**config.mk**
```make
export PLATFORM = ihp-sg13g2
export DESIGN_NAME = disp_engine_scheduler_flat
export DESIGN_NICKNAME = d
export VERILOG_FILES = /design/src/rtl/disp_engine_scheduler_if.sv /design/src/rtl/disp_engine_scheduler.sv /design/src/flat_wrapper.sv
export SDC_FILE = /design/constraint.sdc
export NUM_CORES = 1
export LEC_CHECK = 0
export BUFFER_PORTS_ARGS = -buffer_cell sg13g2_buf_2
export CORE_MARGIN = 25
export CORE_UTILIZATION = 54
export CTS_CLUSTER_DIAMETER = 120
export DETAILED_ROUTE_END_ITERATION = 16
export PLACE_DENSITY = 0.84
export SLEW_MARGIN = 30
export SYNTH_ARGS = -nofsm -noshare
export SYNTH_HDL_FRONTEND = slang
export SYNTH_SLANG_ARGS = --single-unit
```
**constraint.sdc**
```tcl
create_clock -name clk -period 1.35 [get_ports clk]
set_input_delay 0.135 -clock clk [delete_from_list [all_inputs] [get_ports clk]]
set_output_delay 0.135 -clock clk [all_outputs]
set_load 0.01 [all_outputs]
```
**src/rtl/disp_engine_scheduler_if.sv**
```systemverilog
// Job-issue and result-stream bundle for disp_engine_scheduler.
// The scheduler uses the slave view; the job source / stream sink uses the master view.
interface disp_engine_scheduler_if #(
    parameter int COL_BITS = 10
) ();
    logic                job_valid;
    logic                job_ready;
    logic [COL_BITS-1:0] job_col;
    logic                m_axis_tvalid;
    logic                m_axis_tready;
    logic [7:0]          m_axis_tdata;
    logic                m_axis_tlast;

    modport slave (
        input  job_valid, job_col, m_axis_tready,
        output job_ready, m_axis_tvalid, m_axis_tdata, m_axis_tlast
    );

    modport master (
        output job_valid, job_col, m_axis_tready,
        input  job_ready, m_axis_tvalid, m_axis_tdata, m_axis_tlast
    );
endinterface

```
**src/rtl/disp_engine_scheduler.sv**
```systemverilog
// Round-robin issue / in-order retire scheduler for a pool of disparity engines.
// Optional per-engine watchdog enabled by defining DISP_SCHED_WDOG_EN.
module disp_engine_scheduler #(
    parameter int NUM_ENG   = 4,
    parameter int PTR_BITS  = 2,
    parameter int DISP_BITS = 6,
    parameter int COL_BITS  = 10,
    parameter int IMG_W     = 640,
    parameter int IMG_H     = 480,
    parameter int TIMEOUT   = 4096
) (
    input  logic                          clk,
    input  logic                          rst_n,
    disp_engine_scheduler_if.slave        bus,
    output logic [NUM_ENG-1:0]            eng_start,
    output logic [COL_BITS-1:0]           eng_col,
    output logic [NUM_ENG-1:0]            eng_clr,
    input  logic [NUM_ENG-1:0]            eng_done,
    input  logic [NUM_ENG*DISP_BITS-1:0]  eng_disp,
    output logic                          frame_done,
    output logic                          busy,
    output logic                          err
);
    localparam int COLW = (IMG_W > 1) ? $clog2(IMG_W) : 1;
    localparam int ROWW = (IMG_H > 1) ? $clog2(IMG_H) : 1;

    localparam logic [1:0] S_CLR  = 2'd0;
    localparam logic [1:0] S_FREE = 2'd1;
    localparam logic [1:0] S_RUN  = 2'd2;
    localparam logic [1:0] S_HOLD = 2'd3;

    logic [NUM_ENG-1:0][1:0]           slot_state;
    logic [NUM_ENG-1:0][DISP_BITS-1:0] hold_data;
    logic [NUM_ENG-1:0]                stray_done;
    logic [NUM_ENG-1:0]                not_free;
    logic [NUM_ENG-1:0]                wdog_fire;

    logic [PTR_BITS-1:0] iss_ptr_reg;
    logic [PTR_BITS-1:0] ret_ptr_reg;
    logic [COLW-1:0]     out_col_reg;
    logic [ROWW-1:0]     out_row_reg;
    logic [NUM_ENG-1:0]  eng_start_reg;
    logic [COL_BITS-1:0] eng_col_reg;
    logic                frame_done_reg;
    logic                busy_reg;
    logic                err_reg;

    logic job_hs;
    logic out_hs;
    logic last_col;
    logic last_row;

    // Both handshakes depend only on slot state, so there is no combinational
    // path from job_valid/tready back to job_ready/tvalid.
    assign bus.job_ready     = (slot_state[iss_ptr_reg] == S_FREE);
    assign bus.m_axis_tvalid = (slot_state[ret_ptr_reg] == S_HOLD);
    assign bus.m_axis_tdata  = 8'(hold_data[ret_ptr_reg]);
    assign last_col          = (out_col_reg == COLW'(IMG_W - 1));
    assign last_row          = (out_row_reg == ROWW'(IMG_H - 1));
    assign bus.m_axis_tlast  = bus.m_axis_tvalid && last_col;

    assign job_hs = bus.job_valid && bus.job_ready;
    assign out_hs = bus.m_axis_tvalid && bus.m_axis_tready;

`ifdef DISP_SCHED_WDOG_EN
    localparam int WDW = $clog2(TIMEOUT + 1);
`else
    logic unused_timeout;
    assign unused_timeout = ^TIMEOUT;
`endif

    for (genvar gi = 0; gi < NUM_ENG; gi++) begin : g_slot
        logic [1:0]           state_reg;
        logic [DISP_BITS-1:0] hold_reg;
        logic                 start_hit;
        logic                 retire_hit;
        logic                 timeout_hit;

        assign start_hit  = job_hs && (iss_ptr_reg == PTR_BITS'(gi));
        assign retire_hit = out_hs && (ret_ptr_reg == PTR_BITS'(gi));

`ifdef DISP_SCHED_WDOG_EN
        logic [WDW-1:0] wdog_reg;

        // A real done on the final watchdog cycle still wins over the timeout.
        assign timeout_hit = (state_reg == S_RUN) && !eng_done[gi] &&
                             (wdog_reg == WDW'(TIMEOUT - 1));

        always_ff @(posedge clk or negedge rst_n) begin
            if (!rst_n) begin
                wdog_reg <= '0;
            end else if (start_hit) begin
                wdog_reg <= '0;
            end else if (state_reg == S_RUN) begin
                wdog_reg <= wdog_reg + WDW'(1);
            end
        end
`else
        assign timeout_hit = 1'b0;
`endif

        always_ff @(posedge clk or negedge rst_n) begin
            if (!rst_n) begin
                state_reg <= S_CLR;
                hold_reg  <= '0;
            end else begin
                case (state_reg)
                    S_CLR:  state_reg <= S_FREE;
                    S_FREE: if (start_hit) state_reg <= S_RUN;
                    S_RUN: begin
                        if (eng_done[gi]) begin
                            state_reg <= S_HOLD;
                            hold_reg  <= eng_disp[gi*DISP_BITS +: DISP_BITS];
                        end else if (timeout_hit) begin
                            state_reg <= S_HOLD;
                            hold_reg  <= '0;
                        end
                    end
                    default: if (retire_hit) state_reg <= S_CLR;
                endcase
            end
        end

        assign slot_state[gi] = state_reg;
        assign hold_data[gi]  = hold_reg;
        assign eng_clr[gi]    = (state_reg == S_CLR);
        assign stray_done[gi] = eng_done[gi] && (state_reg != S_RUN);
        assign not_free[gi]   = (state_reg != S_FREE);
        assign wdog_fire[gi]  = timeout_hit;
    end

    always_ff @(posedge clk or negedge rst_n) begin
        if (!rst_n) begin
            iss_ptr_reg    <= '0;
            ret_ptr_reg    <= '0;
            out_col_reg    <= '0;
            out_row_reg    <= '0;
            eng_start_reg  <= '0;
            eng_col_reg    <= '0;
            frame_done_reg <= 1'b0;
            busy_reg       <= 1'b0;
            err_reg        <= 1'b0;
        end else begin
            if (job_hs) begin
                iss_ptr_reg <= iss_ptr_reg + PTR_BITS'(1);
                eng_col_reg <= bus.job_col;
            end
            if (out_hs) begin
                ret_ptr_reg <= ret_ptr_reg + PTR_BITS'(1);
                if (last_col) begin
                    out_col_reg <= '0;
                    out_row_reg <= last_row ? '0 : out_row_reg + ROWW'(1);
                end else begin
                    out_col_reg <= out_col_reg + COLW'(1);
                end
            end
            eng_start_reg  <= job_hs ? (NUM_ENG'(1) << iss_ptr_reg) : '0;
            frame_done_reg <= out_hs && last_col && last_row;
            busy_reg       <= |not_free;
            err_reg        <= err_reg | (|stray_done) | (|wdog_fire);
        end
    end

    assign eng_start  = eng_start_reg;
    assign eng_col    = eng_col_reg;
    assign frame_done = frame_done_reg;
    assign busy       = busy_reg;
    assign err        = err_reg;
endmodule

```
**src/flat_wrapper.sv**
```systemverilog
// flat-port wrapper written by rule: the top's interface ports become plain ports
module disp_engine_scheduler_flat 
#(
    parameter int NUM_ENG   = 4,
    parameter int PTR_BITS  = 2,
    parameter int DISP_BITS = 6,
    parameter int COL_BITS  = 10,
    parameter int IMG_W     = 640,
    parameter int IMG_H     = 480,
    parameter int TIMEOUT   = 4096
)
  (clk, rst_n, eng_start, eng_col, eng_clr, eng_done, eng_disp, frame_done, busy, err, bus_job_valid, bus_job_col, bus_m_axis_tready, bus_job_ready, bus_m_axis_tvalid, bus_m_axis_tdata, bus_m_axis_tlast);
  disp_engine_scheduler_if #(.COL_BITS(COL_BITS)) bus_i ();
  input  logic clk;
  input  logic rst_n;
  output logic [NUM_ENG-1:0] eng_start;
  output logic [COL_BITS-1:0] eng_col;
  output logic [NUM_ENG-1:0] eng_clr;
  input  logic [NUM_ENG-1:0] eng_done;
  input  logic [NUM_ENG*DISP_BITS-1:0] eng_disp;
  output logic frame_done;
  output logic busy;
  output logic err;
  input wire logic [$bits(bus_i.job_valid)-1:0] bus_job_valid;
  input wire logic [$bits(bus_i.job_col)-1:0] bus_job_col;
  input wire logic [$bits(bus_i.m_axis_tready)-1:0] bus_m_axis_tready;
  output wire logic [$bits(bus_i.job_ready)-1:0] bus_job_ready;
  output wire logic [$bits(bus_i.m_axis_tvalid)-1:0] bus_m_axis_tvalid;
  output wire logic [$bits(bus_i.m_axis_tdata)-1:0] bus_m_axis_tdata;
  output wire logic [$bits(bus_i.m_axis_tlast)-1:0] bus_m_axis_tlast;
  assign bus_i.job_valid = bus_job_valid;
  assign bus_i.job_col = bus_job_col;
  assign bus_i.m_axis_tready = bus_m_axis_tready;
  assign bus_job_ready = bus_i.job_ready;
  assign bus_m_axis_tvalid = bus_i.m_axis_tvalid;
  assign bus_m_axis_tdata = bus_i.m_axis_tdata;
  assign bus_m_axis_tlast = bus_i.m_axis_tlast;
  disp_engine_scheduler #(.NUM_ENG(NUM_ENG), .PTR_BITS(PTR_BITS), .DISP_BITS(DISP_BITS), .COL_BITS(COL_BITS), .IMG_W(IMG_W), .IMG_H(IMG_H), .TIMEOUT(TIMEOUT)) u_core (.clk(clk), .rst_n(rst_n), .bus(bus_i), .eng_start(eng_start), .eng_col(eng_col), .eng_clr(eng_clr), .eng_done(eng_done), .eng_disp(eng_disp), .frame_done(frame_done), .busy(busy), .err(err));
endmodule
```
**ihp-sg13g2_excerpts/config.mk**
```make
# Some lines of ihp-sg13g2/config.mk
# A value set with ?= is a default, which the design's own settings replace.
export DONT_USE_CELLS += \
sg13g2_lgcp_1 \
sg13g2_sighold \
sg13g2_slgcp_1 \
sg13g2_dfrbp_2
export MIN_ROUTING_LAYER    ?= Metal2
export MAX_ROUTING_LAYER    ?= Metal5
```
**ihp-sg13g2_excerpts/tech.lef**
```lef
# Some lines of ihp-sg13g2/lef/sg13g2_tech.lef
LAYER Metal1
  TYPE ROUTING ;
  DIRECTION HORIZONTAL ;
  PITCH 0.42 ;
  WIDTH 0.16 ;
END Metal1
LAYER Metal2
  TYPE ROUTING ;
  DIRECTION VERTICAL ;
  PITCH 0.48 ;
  WIDTH 0.20 ;
END Metal2
LAYER Metal3
  TYPE ROUTING ;
  DIRECTION HORIZONTAL ;
  PITCH 0.42 ;
  WIDTH 0.20 ;
END Metal3
LAYER Metal4
  TYPE ROUTING ;
  DIRECTION VERTICAL ;
  PITCH 0.48 ;
  WIDTH 0.20 ;
END Metal4
LAYER Metal5
  TYPE ROUTING ;
  DIRECTION HORIZONTAL ;
  PITCH 0.42 ;
  WIDTH 0.20 ;
END Metal5
# Some lines of ihp-sg13g2/lef/sg13g2_stdcell.lef
SITE CoreSite
  CLASS CORE ;
  SIZE 0.48 BY 3.78 ;
END CoreSite
```
**ihp-sg13g2_excerpts/setRC.tcl**
```tcl
# Some lines of ihp-sg13g2/setRC.tcl
# kohm/um and pF/um, for estimates until the routed wires are extracted.
set_layer_rc -layer Metal2 -resistance 2.53519E-03 -capacitance 1.69121E-04
set_layer_rc -layer Metal3 -resistance 1.54329E-03 -capacitance 1.82832E-04
set_layer_rc -layer Metal4 -resistance 6.31424E-04 -capacitance 1.66454E-04
set_layer_rc -layer Metal5 -resistance 6.84051E-04 -capacitance 8.57431E-05
set_wire_rc -signal -resistance 2.07259E-03 -capacitance 1.73072E-04
set_wire_rc -clock -resistance 2.48603E-03 -capacitance 1.44812E-04
```
**ihp-sg13g2_excerpts/cells.lib**
```liberty
/* Excerpt of the cell library that the flow read, with its values unchanged. Cells: for some kinds
   of gate, the type with the most total area after synthesis (run 1). It also covers part of the
   worst setup path after synthesis (run 1). Delay tables are given for some arcs of that path, cut
   to the rows and columns near its slews and loads. Where several tables fit an arc's edges, the
   slowest sets its delay; tables that set no delay on this path are left out. Further tables are
   examples, with their first few index points only. Other cells, attributes and tables are omitted.
   */
/* ihp-sg13g2/lib/sg13g2_stdcell_typ_1p20V_25C.lib */
library (sg13g2_stdcell_typ_1p20V_25C) {
  delay_model : table_lookup;
  capacitive_load_unit (1,pf);
  leakage_power_unit : "1pW";
  time_unit : "1ns";
  voltage_unit : "1V";
  input_threshold_pct_fall : 50;
  input_threshold_pct_rise : 50;
  nom_temperature : 25;
  nom_voltage : 1.2;
  output_threshold_pct_fall : 50;
  output_threshold_pct_rise : 50;
  slew_lower_threshold_pct_fall : 20;
  slew_lower_threshold_pct_rise : 20;
  slew_upper_threshold_pct_fall : 80;
  slew_upper_threshold_pct_rise : 80;
  operating_conditions (sg13g2_stdcell_typ_1p20V_25C) {
    process : 1;
    temperature : 25;
    voltage : 1.2;
  }
  power_lut_template (POWER_7x7ds1) {
    variable_1 : input_transition_time;
    variable_2 : total_output_net_capacitance;
  }
  lu_table_template (TIMING_DELAY_7x7ds1) {
    variable_1 : input_net_transition;
    variable_2 : total_output_net_capacitance;
  }
  power_lut_template (passive_POWER_7x1ds1) {
    variable_1 : input_transition_time;
  }
  cell (sg13g2_buf_4) {
    area : 14.5152;
    pin (X) {
      direction : "output";
      function : "A";
      timing () {
        related_pin : "A";
        timing_sense : positive_unate;
        timing_type : combinational;
        cell_fall (TIMING_DELAY_7x7ds1) {
          index_1 ("0.0186, 0.0966");
          index_2 ("0.001, 0.0936, 0.156");
          values ( \
            "0.0624446, 0.126646, 0.162059", \
            "0.0998451, 0.165055, 0.200625" \
          );
        }
      }
    }
    pin (A) {
      direction : "input";
      capacitance : 0.00370215;
      rise_capacitance : 0.0038592;
      fall_capacitance : 0.00354511;
    }
  }
  cell (sg13g2_dfrbpq_1) {
    area : 48.9888;
    cell_leakage_power : 510.516;
    pin (Q) {
      direction : "output";
      function : "IQ";
      timing () {
        related_pin : "CLK";
        timing_sense : non_unate;
        timing_type : rising_edge;
        cell_rise (TIMING_DELAY_7x7ds1) {
          index_1 ("0.0186, 0.0966, 0.174");
          index_2 ("0.0234, 0.039");
          values ( \
            "0.221556, 0.264872", \
            "0.259702, 0.303134", \
            "0.28525, 0.328671" \
          );
        }
      }
    }
    pin (CLK) {
      direction : "input";
      capacitance : 0.00276968;
      rise_capacitance : 0.00296935;
      fall_capacitance : 0.00253673;
      internal_power () {
        rise_power (passive_POWER_7x1ds1) {
          index_1 ("0.0186, 0.0966");
          values ( \
            "0.0110468, 0.0106605" \
          );
        }
      }
    }
    pin (D) {
      direction : "input";
      capacitance : 0.00141962;
      rise_capacitance : 0.00140953;
      fall_capacitance : 0.00142972;
    }
    pin (RESET_B) {
      direction : "input";
      capacitance : 0.00508666;
      rise_capacitance : 0.00509659;
      fall_capacitance : 0.00507838;
    }
    ff (IQ,IQN) {
      clear : "RESET_B'";
      clocked_on : "CLK";
      next_state : "D";
    }
  }
  cell (sg13g2_mux2_1) {
    area : 18.144;
    cell_leakage_power : 246.339;
    pin (X) {
      direction : "output";
      function : "(!S*A0)+(S*A1)";
      timing () {
        related_pin : "S";
        timing_sense : negative_unate;
        timing_type : combinational;
        when : "(A0 * !A1)";
        cell_fall (TIMING_DELAY_7x7ds1) {
          index_1 ("0.0186, 0.0966, 0.174");
          index_2 ("0.001, 0.0234");
          values ( \
            "0.138607, 0.204684", \
            "0.171992, 0.237997", \
            "0.193266, 0.259153" \
          );
        }
      }
      internal_power () {
        related_pin : "S";
        rise_power (POWER_7x7ds1) {
          index_1 ("0.0186, 0.0966, 0.174");
          index_2 ("0.001, 0.0234, 0.039");
          values ( \
            "0.00907677, 0.00945737, 0.00948487", \
            "0.00898543, 0.00934673, 0.00940513", \
            "0.00895423, 0.00924473, 0.00930633" \
          );
        }
      }
    }
    pin (A0) {
      direction : "input";
      capacitance : 0.00278055;
      rise_capacitance : 0.00282301;
      fall_capacitance : 0.00273808;
    }
    pin (A1) {
      direction : "input";
      capacitance : 0.00288461;
      rise_capacitance : 0.0029269;
      fall_capacitance : 0.00284232;
    }
    pin (S) {
      direction : "input";
      capacitance : 0.00505031;
      rise_capacitance : 0.00509659;
      fall_capacitance : 0.00500403;
    }
  }
  cell (sg13g2_nand2_1) {
    area : 7.2576;
    pin (Y) {
      direction : "output";
      function : "!(A*B)";
      timing () {
        related_pin : "B";
        timing_sense : negative_unate;
        timing_type : combinational;
        cell_fall (TIMING_DELAY_7x7ds1) {
          index_1 ("0.0966, 0.174");
          index_2 ("0.001, 0.0234");
          values ( \
            "0.0596944, 0.16506", \
            "0.0739712, 0.196359" \
          );
        }
      }
    }
    pin (A) {
      direction : "input";
      capacitance : 0.00288593;
      rise_capacitance : 0.00292764;
      fall_capacitance : 0.00284422;
    }
    pin (B) {
      direction : "input";
      capacitance : 0.00297812;
      rise_capacitance : 0.00309603;
      fall_capacitance : 0.0028602;
    }
  }
  cell (sg13g2_nor3_2) {
    area : 16.3296;
    pin (Y) {
      direction : "output";
      function : "!(A+B+C)";
      timing () {
        related_pin : "A";
        timing_sense : negative_unate;
        timing_type : combinational;
        cell_rise (TIMING_DELAY_7x7ds1) {
          index_1 ("0.0186, 0.0966");
          index_2 ("0.001, 0.0468");
          values ( \
            "0.0698204, 0.274513", \
            "0.0948904, 0.301871" \
          );
        }
      }
    }
    pin (A) {
      direction : "input";
      capacitance : 0.00575969;
      rise_capacitance : 0.00569391;
      fall_capacitance : 0.00582547;
    }
    pin (B) {
      direction : "input";
      capacitance : 0.0057518;
      rise_capacitance : 0.00575015;
      fall_capacitance : 0.00575344;
    }
    pin (C) {
      direction : "input";
      capacitance : 0.00557185;
      rise_capacitance : 0.00574315;
      fall_capacitance : 0.00540054;
    }
  }
  cell (sg13g2_o21ai_1) {
    area : 9.072;
    cell_leakage_power : 126.64;
    pin (Y) {
      direction : "output";
      function : "!((A1+A2)*B1)";
    }
    pin (A1) {
      direction : "input";
      capacitance : 0.00337155;
      rise_capacitance : 0.00346418;
      fall_capacitance : 0.00327892;
    }
    pin (A2) {
      direction : "input";
      capacitance : 0.0033406;
      rise_capacitance : 0.00352754;
      fall_capacitance : 0.00315366;
    }
    pin (B1) {
      direction : "input";
      capacitance : 0.00320963;
      rise_capacitance : 0.00329962;
      fall_capacitance : 0.00311964;
    }
  }
  cell (sg13g2_or4_1) {
    area : 14.5152;
    pin (X) {
      direction : "output";
      function : "(A+B+C+D)";
      timing () {
        related_pin : "A";
        timing_sense : positive_unate;
        timing_type : combinational;
        cell_fall (TIMING_DELAY_7x7ds1) {
          index_1 ("0.0186, 0.0966, 0.174");
          index_2 ("0.001, 0.0234");
          values ( \
            "0.186325, 0.273292", \
            "0.21251, 0.299456", \
            "0.231399, 0.318971" \
          );
        }
      }
    }
    pin (A) {
      direction : "input";
      capacitance : 0.00258785;
      rise_capacitance : 0.00260102;
      fall_capacitance : 0.00257468;
    }
    pin (B) {
      direction : "input";
      capacitance : 0.00249715;
      rise_capacitance : 0.00253225;
      fall_capacitance : 0.00246206;
    }
    pin (C) {
      direction : "input";
      capacitance : 0.00246439;
      rise_capacitance : 0.00251537;
      fall_capacitance : 0.00241342;
    }
    pin (D) {
      direction : "input";
      capacitance : 0.00238229;
      rise_capacitance : 0.00248657;
      fall_capacitance : 0.00227801;
    }
  }
  cell (sg13g2_xnor2_1) {
    area : 14.5152;
    cell_leakage_power : 194.767;
    pin (Y) {
      direction : "output";
      function : "!(A^B)";
    }
    pin (A) {
      direction : "input";
      capacitance : 0.00562179;
      rise_capacitance : 0.00565498;
      fall_capacitance : 0.0055886;
    }
    pin (B) {
      direction : "input";
      capacitance : 0.00508831;
      rise_capacitance : 0.00510961;
      fall_capacitance : 0.00506701;
    }
  }
}
```
### Use of the excerpt's cells after synthesis (run 1)

Cells by type:

| cell type | count | area of all instances (um^2) |
|---|---|---|
| dfrbpq_1 | 72 | 3527.2 |
| mux2_1 | 38 | 689.5 |
| xnor2_1 | 13 | 188.7 |
| o21ai_1 | 13 | 117.9 |
| nand2_1 | 15 | 108.9 |
| nor3_2 | 3 | 49.0 |
| buf_4 | 2 | 29.0 |
| or4_1 | 1 | 14.5 |
| types not in the excerpt (28) | 105 | 1217.3 |
| total | 262 | 5942.0 |

### Cell delays on the worst setup path before layout (run 1)

No wires, ideal clock.

| start of the path | value |
|---|---|
| path type | register -> register |
| launch clock arrival | 0.0000 ns |

Arcs:

| cell type | pins | edge in and out | input transition (ns) | fanout | load (pF) | cell delay (ns) | arrival at the output (ns) |
|---|---|---|---|---|---|---|---|
| dfrbpq_1 | CLK to Q | rise to rise | 0.0000 | 8 | 0.0241 | 0.2145 | 0.2145 |
| nand2_1 | B to Y | rise to fall | 0.1060 | 1 | 0.0028 | 0.0701 | 0.2845 |
| mux4_1 | A3 to X | fall to fall | 0.0436 | 6 | 0.0226 | 0.2595 | 0.5440 |
| or4_1 | A to X | fall to fall | 0.0984 | 1 | 0.0036 | 0.2228 | 0.7669 |
| buf_4 | A to X | fall to fall | 0.0444 | 7 | 0.0260 | 0.0922 | 0.8591 |
| nor3_2 | A to Y | fall to rise | 0.0354 | 1 | 0.0051 | 0.0936 | 0.9527 |
| mux2_1 | S to X | rise to fall | 0.0754 | 1 | 0.0014 | 0.1642 | 1.1169 |

| at the end point | value |
|---|---|
| data arrival time | 1.1169 ns |
| required time | 1.2282 ns |
| slack | 0.1113 ns |

==> impl_metrics.ini, run 1 <==
[sta]
period_share = 0.9689
slew_violations = 0
setup_total_negative_slack_ns = 0
drv_fanout = 1
timing.fmax_mhz = 764.5
fin_skew_ns = 0.004665
post-route-min-period_ns = 1.308
rsz0062_at_grt = yes
maxSlewHeadroom = 0.8101
worst_slew_pin_slew_ns = 0.4762
finalHoldViolations = 0
setup_viol = 0

[status]
failed_checks = fanout limit
status = finished with violations

[die]
die_height_um = 154.9
die_area_um2 = 23990
fp.dieW_um = 154.9
num_rows = 27
io_pins = 74
start_util = 0.5590
coreArea_um2 = 10630
tap_cells = 0

[final_layout]
largest_reg_flops = 24
final_area_um2 = 7851
syn_to_final_growth_pct = 32.12
drive_gt1_frac = 0.2766
diodes = 0
nets = 459

[cts]
clock_latency_ns = 0.33
h-tree-depth = 4
clk_path_buf_depth = 2
cts_tree = done
clk_pin_slew_ns = 0.03
clockRootBuffer = buf_4
numCtsBuffers = 17
clock-sinks = 72

[placed_design]
gp_congestion = 0.4967
hpwl_um = 9080
place_area_um2 = 6690
port-buffer-count = 71

[route]
drt-vias-per-instance = 6.345
wirelength_um = 13550
drt_iter0_drc = 232
vias = 2684
firstDrtPassIters = 5
post_drt_wl_per_cell_um = 32.03
ant_nets = 0
drcViolationCount = 0

[setup_path]
path_class = reg2out
cp.required_ns = 1.22
worstPathArrival_ns = 1.17
critical_path.max_fanout = 3
setup.worst_path.end_class = output port
startpoint_type = register

[power]
p_leak_nw = 247.2
p_sw_mw = 1.985
internal_power_mw = 6.095
switching_share = 0.2457
p_comb_frac = 0.288
powerDensity_nw_per_um2 = 1029
vdd_drop_max_mv = 12.17
pwr-share-seq = 0.526
clock_power_share = 0.186

[global_routing]
grt_pass1_vias = 2656
grt_max_degree = 17
antenna_found_initial = 0
track_usage = 0.07844
gr-total-overflow = 0
grt_pass1_wl_um = 20370

[yosys]
yosys_most_used_dff = dfrbpq_1
synth.avg_cell_area_um2 = 22.68
yosysUniqueCellTypes = 36
synth_seq_cells = 72
yosysWarnings = 1
synth-seq-area-share = 0.5936
syn_inst = 262
synth_area_um2 = 5942

[worst_hold_path]
hold_class = in2reg

[job]
drv_cap = 0
## synth_stat cells (2+ instances only)
master,number,area share
dfrbpq_1,72,0.59
nand2_1,15,0.018
xor2_1,2,0.0049
xnor2_1,13,0.032
nor2_1,8,0.0098
mux2_1,38,0.12
o21ai_1,13,0.020
nor3_2,3,0.0082
nand2b_1,5,0.0076
nor2b_1,9,0.014
and4_1,5,0.012
nand3b_1,4,0.0085
and2_1,2,0.0031
buf_1,6,0.0073
a22oi_1,3,0.0055
a21oi_1,6,0.0092
buf_4,2,0.0049
nor3_1,2,0.0031
inv_1,9,0.0082
or2_1,2,0.0031
mux4_1,7,0.045
nand3_1,11,0.017
a21o_1,6,0.013
nand4_1,7,0.013
## cell type report
cell class                      count  area, um2
Clock buffer                       17      391.9
Fill cell                         399       2780
Clock inverter                      8      43.55
Tie cell                            2      14.52
Inverter                           10      56.25
Multi-Input combinational cell    169       2264
Sequential cell                    72       3540
Timing Repair Buffer              145       1540
## routing by layer
| metal | up-vias | global-route usage | wire length (um) |
|---|---|---|---|
| Metal1 | 1315 | - | - |
| Metal2 | 1223 | 0.2286 | 7937 |
| Metal3 | 141 | 0.09719 | 4672 |
| Metal4 | 5 | 0.004386 | 887 |
| Metal5 | - | 0 | 49 |
## placed cells by master, fill, tap and decap left out, drive strengths merged
master,n
and2,3
nor2b,9
nand4,7
dfrbpq,72
or2,3
or3,1
tielo,2
and3,1
nor3,5
inv,18
a21o,6
o21ai,13
xnor2,13
mux2,38
nor4,1
or4,1
a22oi,3
a21oi,6
dlygate4sd3,37
nand3,11
xor2,2
nand2b,5
nand2,16
nor2,9
buf,125
and4,5
nand3b,4
mux4,7
## repair_timing
item,4_1_cts,5_1_grt
hold buffers,34,3
resized for setup,6,12
pin swaps,1,4
endpoints found under the hold margin,35,3
setup buffers,0,10
endpoints found under the setup margin,4,16
cloned,0,0
## per-stage QoR
stage | utilization | std cells | worst slack [ns] | hold WS (ns) | power [mW]
floorplan | - | 263 | 0.1113 | 0.2320 | 5.540
global placement | 0.6293 | 351 | 0.1531 | 0.2705 | 6.192
detailed placement | 0.6293 | 351 | 0.04355 | 0.2764 | 6.308
CTS | 0.7240 | 410 | 0.007054 | 0.001435 | 7.880
global route | 0.7385 | 423 | -0.05033 | 0.04048 | 8.432
finish | 0.7385 | 423 | 0.04197 | 0.06547 | 8.080
## worst paths after layout
check                      cells after the start                             to             startpoint  slack (ns)
setup / recovery                               5               bus_m_axis_tlast  u_core.out_col_reg[2]        0.04
hold / removal                                 3  u_core.g_slot[2].state_reg[0]            eng_done[2]        0.07
setup reg to reg                               6              u_core.eng_col[3]  u_core.iss_ptr_reg[1]        0.09
hold reg to reg                                1          u_core.out_col_reg[6]  u_core.out_col_reg[6]        0.28
max in group asynchronous                      4            u_core.eng_start[0]                  rst_n        0.46
min in group asynchronous                      2   u_core.g_slot[2].hold_reg[0]                  rst_n        0.37
## critical path: stages, from the launching register on
cell	delay, ns
dfrbpq_2	0.19
and4_1	0.18
nand3_1	0.15
buf_2	0.12
nor3_2	0.08
buf_2	0.11
## cells by family after synthesis
group | count (synthesis) | synth area share
buf+inv | 20 | 0.02718
other cells | 1 | 0.001221
mux | 45 | 0.1609
xor+xnor | 15 | 0.03664
flops | 72 | 0.5936
simple gates | 81 | 0.1331
compound gates | 28 | 0.04731
## power groups by stage
stage | clock, mW | combinational, mW | sequential, mW
floorplan | 0 | 1.34 | 4.20
global placement | 0 | 1.99 | 4.20
detailed placement | 0 | 2.06 | 4.25
CTS | 1.50 | 2.15 | 4.23
global route | 1.62 | 2.50 | 4.30
finish | 1.50 | 2.33 | 4.25
(Power assumes the default switching activity.)
==> run 2: changes to the inputs <==
--- a/config.mk
+++ b/config.mk
@@ -7,10 +7,11 @@
 export LEC_CHECK = 0
 export BUFFER_PORTS_ARGS = -buffer_cell sg13g2_buf_2
 export CORE_MARGIN = 25
-export CORE_UTILIZATION = 54
+export CORE_UTILIZATION = 49
 export CTS_CLUSTER_DIAMETER = 120
 export DETAILED_ROUTE_END_ITERATION = 16
-export PLACE_DENSITY = 0.84
+export MAX_ROUTING_LAYER = Metal4
+export PLACE_DENSITY = 0.8
 export SLEW_MARGIN = 30
 export SYNTH_ARGS = -nofsm -noshare
 export SYNTH_HDL_FRONTEND = slang
==> constraint.sdc (replaced) <==
create_clock -name clk -period 1.12 [get_ports clk]
set_input_delay 0.112 -clock clk [delete_from_list [all_inputs] [get_ports clk]]
set_output_delay 0.112 -clock clk [all_outputs]
set_load 0.01 [all_outputs]
==> impl_metrics.ini, run 2 (same netlist as run 1, synthesis figures left out) <==
[status]
status = finished with violations
failed_checks = fanout limit, setup timing

[setup_path]
setup.worst_path.end_class = register
startpoint_type = register
cp.required_ns = 1.31
critical_path.max_fanout = 5
worstPathArrival_ns = 1.42
path_class = reg2reg
r2r_setup_slack_ns = -0.11

[sta]
drv_fanout = 1
slew_violations = 0
rsz0062_at_grt = yes
period_share = 1.101
finalHoldViolations = 0
fin_skew_ns = 0.01052
maxSlewHeadroom = 0.9047
setup_viol = 26
worst_slew_pin_slew_ns = 0.2390
post-route-min-period_ns = 1.233
layout_setup_ws_ns = -0.1135
timing.fmax_mhz = 810.7

[cts]
clock_latency_ns = 0.34
clk_pin_slew_ns = 0.04
clock-sinks = 72
h-tree-depth = 4
clockRootBuffer = buf_4
cts_tree = done
clk_path_buf_depth = 2
numCtsBuffers = 17

[placed_design]
port-buffer-count = 71
hpwl_um = 9160
gp_congestion = 0.6033

[route]
metal3_length_um = 5335
vias = 3027
firstDrtPassIters = 4
wl_metal2_um = 9269
metal4_length_um = 1059
post_drt_wl_per_cell_um = 33.33
drt_iter0_drc = 279
drt-vias-per-instance = 6.440
drcViolationCount = 0
wirelength_um = 15660
ant_nets = 0

[global_routing]
track_usage = 0.1090
antenna_found_initial = 0
grt_pass1_wl_um = 22360
gr-total-overflow = 0
grt_max_degree = 17
grt_pass1_vias = 2961

[power]
clock_power_share = 0.180
p_sw_mw = 2.776
internal_power_mw = 8.018
switching_share = 0.2572
p_leak_nw = 283.6
vdd_drop_max_mv = 15.91
p_comb_frac = 0.342
powerDensity_nw_per_um2 = 1275
fin_total_pwr_mw = 10.79
pwr-share-seq = 0.477

[final_layout]
mostFrequentLayoutCell = buf_2
nets = 500
diodes = 0
syn_to_final_growth_pct = 42.50
postLayoutCoreUtil = 0.7310
drive_gt1_frac = 0.3149
mostFrequentLayoutCells = buf_2, buf_1, dfrbpq_1, mux2_1, dlygate4sd3_1
largest_reg_flops = 24

[die]
die_height_um = 160.1
io_pins = 74
tap_cells = 0
die_area_um2 = 25640
start_util = 0.5130
fp.dieW_um = 160.1
coreArea_um2 = 11580
num_rows = 28

[job]
drv_cap = 0

[worst_hold_path]
hold_class = in2reg
==> run 2: cell count changes in the layout (fill, tap and decap cells not counted), sizes merged <==
cell	before	now
dlygate4sd3	37	38
buf	125	171
==> run 2: layer usage <==
metal,vias up,part of all wire,track usage
Metal5,-,0,-
Metal4,0,0.068,0.004711
Metal2,1461,0.59,0.2305
Metal1,1403,-,-
Metal3,163,0.34,0.09574
==> run 2: worst max-delay path, stage by stage, from the launching register on <==
cell      delay, ns
dfrbpq_2       0.21
nand2_2        0.07
mux4_1         0.22
buf_2          0.10
buf_8          0.08
nor2_2         0.12
nand3_1        0.15
xnor2_1        0.14
==> run 2: through the flow <==
stage / setup WS (ns) / setup TNS, ns / hold WS [ns] / area (um2) / instances
floorplan: -0.05653 / -0.2233 / 0.2090 / 5978 / 263
global placement: 0.02700 / 0 / 0.2713 / 6916 / 377
detailed placement: 0.002163 / 0 / 0.2766 / 6931 / 379
CTS: -0.07518 / -0.5300 / 0.002454 / 8234 / 460
global route: -0.1858 / -3.482 / 0.03441 / 8468 / 470
finish: -0.1135 / -1.549 / 0.04452 / 8468 / 470
==> run 2: final timing paths <==
check,startpoint,to,cells past startpoint
max,u_core.g_slot[3].state_reg[1],u_core.out_col_reg[3],7
min,bus_job_valid,u_core.iss_ptr_reg[0],3
max reg2reg,u_core.g_slot[3].state_reg[1],u_core.out_col_reg[3],7
min reg2reg,u_core.out_row_reg[2],u_core.out_row_reg[2],1
max in group asynchronous,rst_n,u_core.eng_col[6],5
min in group asynchronous,rst_n,u_core.g_slot[0].hold_reg[4],2
==> run 2: final cells by class <==
cell class | count | area (um2)
timing repair buffer | 186 | 2059
clock inverter | 8 | 43.55
tie | 2 | 14.52
sequential | 72 | 3551
inverter | 10 | 67.13
clock buffer | 23 | 435.5
multi-input combinational | 169 | 2297
fill | 425 | 3115
==> run 2: power by group through the flow <==
stage	Combinational, mW	Sequential, mW	Clock (mW)
finish	3.70	5.15	1.95
global route	3.91	5.21	2.06
CTS	3.10	5.07	1.91
detailed placement	2.68	5.08	0
global placement	2.60	5.05	0
floorplan	1.62	5.09	0
==> run 2: what timing repair did <==
action | 4_1_cts | 5_1_grt
hold buffers | 38 | 0
setup buffers | 12 | 11
pin swaps | 3 | 7
endpoints found under the setup margin | 19 | 46
cloned | 0 | 0
endpoints found under the hold margin | 39 | 0
gates resized for setup | 30 | 25
==> run 3: changes to the inputs <==
--- a/config.mk
+++ b/config.mk
@@ -5,7 +5,7 @@
 export SDC_FILE = /design/constraint.sdc
 export NUM_CORES = 1
 export LEC_CHECK = 0
-export BUFFER_PORTS_ARGS = -buffer_cell sg13g2_buf_2
+export BUFFER_PORTS_ARGS = -buffer_cell sg13g2_buf_4
 export CORE_MARGIN = 25
 export CORE_UTILIZATION = 49
 export CTS_CLUSTER_DIAMETER = 120
==> impl_metrics.ini, run 3 (same netlist as run 1, synthesis figures left out) <==
[sta]
post-route-min-period_ns = 1.260
maxSlewHeadroom = 0.9011
worst_slew_pin_slew_ns = 0.2481
setup_total_negative_slack_ns = -1.415
fin_skew_ns = 0.006834
timing.fmax_mhz = 793.7
slew_violations = 0
drv_fanout = 1
setup_viol = 29
rsz0062_at_grt = yes
layout_setup_ws_ns = -0.1399
finalHoldViolations = 0
period_share = 1.125
hold_ws_ns = 0.05373

[global_routing]
track_usage = 0.1040
gr-total-overflow = 0
grt_pass1_vias = 2905
grt_pass1_wl_um = 21360
antenna_found_initial = 0
grt_max_degree = 17

[final_layout]
postLayoutCoreUtil = 0.7773
drive_gt1_frac = 0.3146
diodes = 0
mostFrequentLayoutCell = buf_4
mostFrequentLayoutCells = buf_4, buf_1, dfrbpq_1, dlygate4sd3_1, mux2_1
final_cells = 480
fill_cells = 395
syn_to_final_growth_pct = 51.51
nets = 509
final_area_um2 = 9003
largest_reg_flops = 24

[placed_design]
gp_congestion = 0.6030
hpwl_um = 8840
port-buffer-count = 71
post-place-cells = 379
place_area_um2 = 7343

[route]
drt_iter0_drc = 258
vias = 2990
post_drt_wl_per_cell_um = 31.89
drcViolationCount = 0
ant_nets = 0
drt-vias-per-instance = 6.229
firstDrtPassIters = 5
metal4_length_um = 897
wl_metal2_um = 9225
metal3_length_um = 5184
wirelength_um = 15310

[status]
failed_checks = fanout limit, setup timing
status = finished with violations

[setup_path]
setup.worst_path.end_class = output port
worstPathArrival_ns = 1.15
critPathMaxStageDelay_ns = 0.24
critical_path.max_fanout = 2
cp.required_ns = 1.01
path_cells = inv_4 -> mux4_1 -> buf_2 -> nor3_2 -> buf_4
cp_slowest_cell = mux4_1
path_class = reg2out
startpoint_type = register

[die]
tap_cells = 0
die_area_um2 = 25640
start_util = 0.5130
fp.dieW_um = 160.1
coreArea_um2 = 11580
num_rows = 28
die_height_um = 160.1
io_pins = 74

[power]
powerDensity_nw_per_um2 = 1243
vdd_drop_max_mv = 12.99
p_leak_nw = 263.2

[job]
drv_cap = 0

[cts]
clock_latency_ns = 0.34
clockRootBuffer = buf_4
cts_tree = done
h-tree-depth = 4
clk_path_buf_depth = 2
numCtsBuffers = 17
clk_pin_slew_ns = 0.04
clock-sinks = 72

[worst_hold_path]
hold_class = in2reg
[run 3: final cells by class]
type / count / area (um2) / share of cell area
repair buffers: 195 / 2584 / 0.2870
flip-flops and latches: 72 / 3549 / 0.3942
multi-input cells: 169 / 2302 / 0.2557
inverters: 10 / 67.13 / 0.007457
tie cells: 2 / 14.52 / 0.001612
clock buffers: 24 / 442.7 / 0.04917
clock inverters: 8 / 43.55 / 0.004837
[run 3: final timing paths]
check / cells after the start / from / end / slack (ns)
max: 5 / u_core.ret_ptr_reg[0] / bus_m_axis_tlast / -0.14
min: 3 / eng_done[2] / u_core.g_slot[2].state_reg[0] / 0.05
max reg2reg: 6 / u_core.ret_ptr_reg[0] / u_core.out_row_reg[5] / -0.10
min reg2reg: 1 / u_core.out_row_reg[2] / u_core.out_row_reg[2] / 0.28
max in group asynchronous: 4 / rst_n / u_core.eng_col[7] / 0.33
min in group asynchronous: 2 / rst_n / u_core.g_slot[2].hold_reg[1] / 0.38
[run 3: per-layer routing]
metal | share of wire | track usage
Metal5 | 0 | -
Metal4 | 0.059 | 0.003141
Metal3 | 0.34 | 0.09210
Metal2 | 0.60 | 0.2202
[run 3: stage by stage]
stage	power (mW)	setup WS [ns]
floorplan	6.711	-0.05653
global placement	7.947	-0.004598
detailed placement	8.015	-0.01721
CTS	10.42	-0.1179
global route	11.62	-0.2063
finish	11.19	-0.1399
[run 3: critical path: cells and delay by family (launching register included)]
kind          cells  cell delay [ns]
buf+inv           3             0.27
mux               1             0.24
flops             1             0.21
simple gates      1             0.10
[run 3: report_power, final]
part / internal, mW / total, mW / switching [mW]
Sequential: 4.74 / 5.14 / 0.402
Clock: 1.17 / 1.93 / 0.765
Combinational: 2.51 / 4.12 / 1.62
Total: 8.41 / 11.2 / 2.78
[run 3: what timing repair did]
item                       in CTS  in global routing
pin swaps                       5                  8
hold endpoints to repair       45                  0
hold buffers                   39                  0
setup buffers                  11                 21
setup endpoints to repair      12                 38
gates resized for setup        31                 30
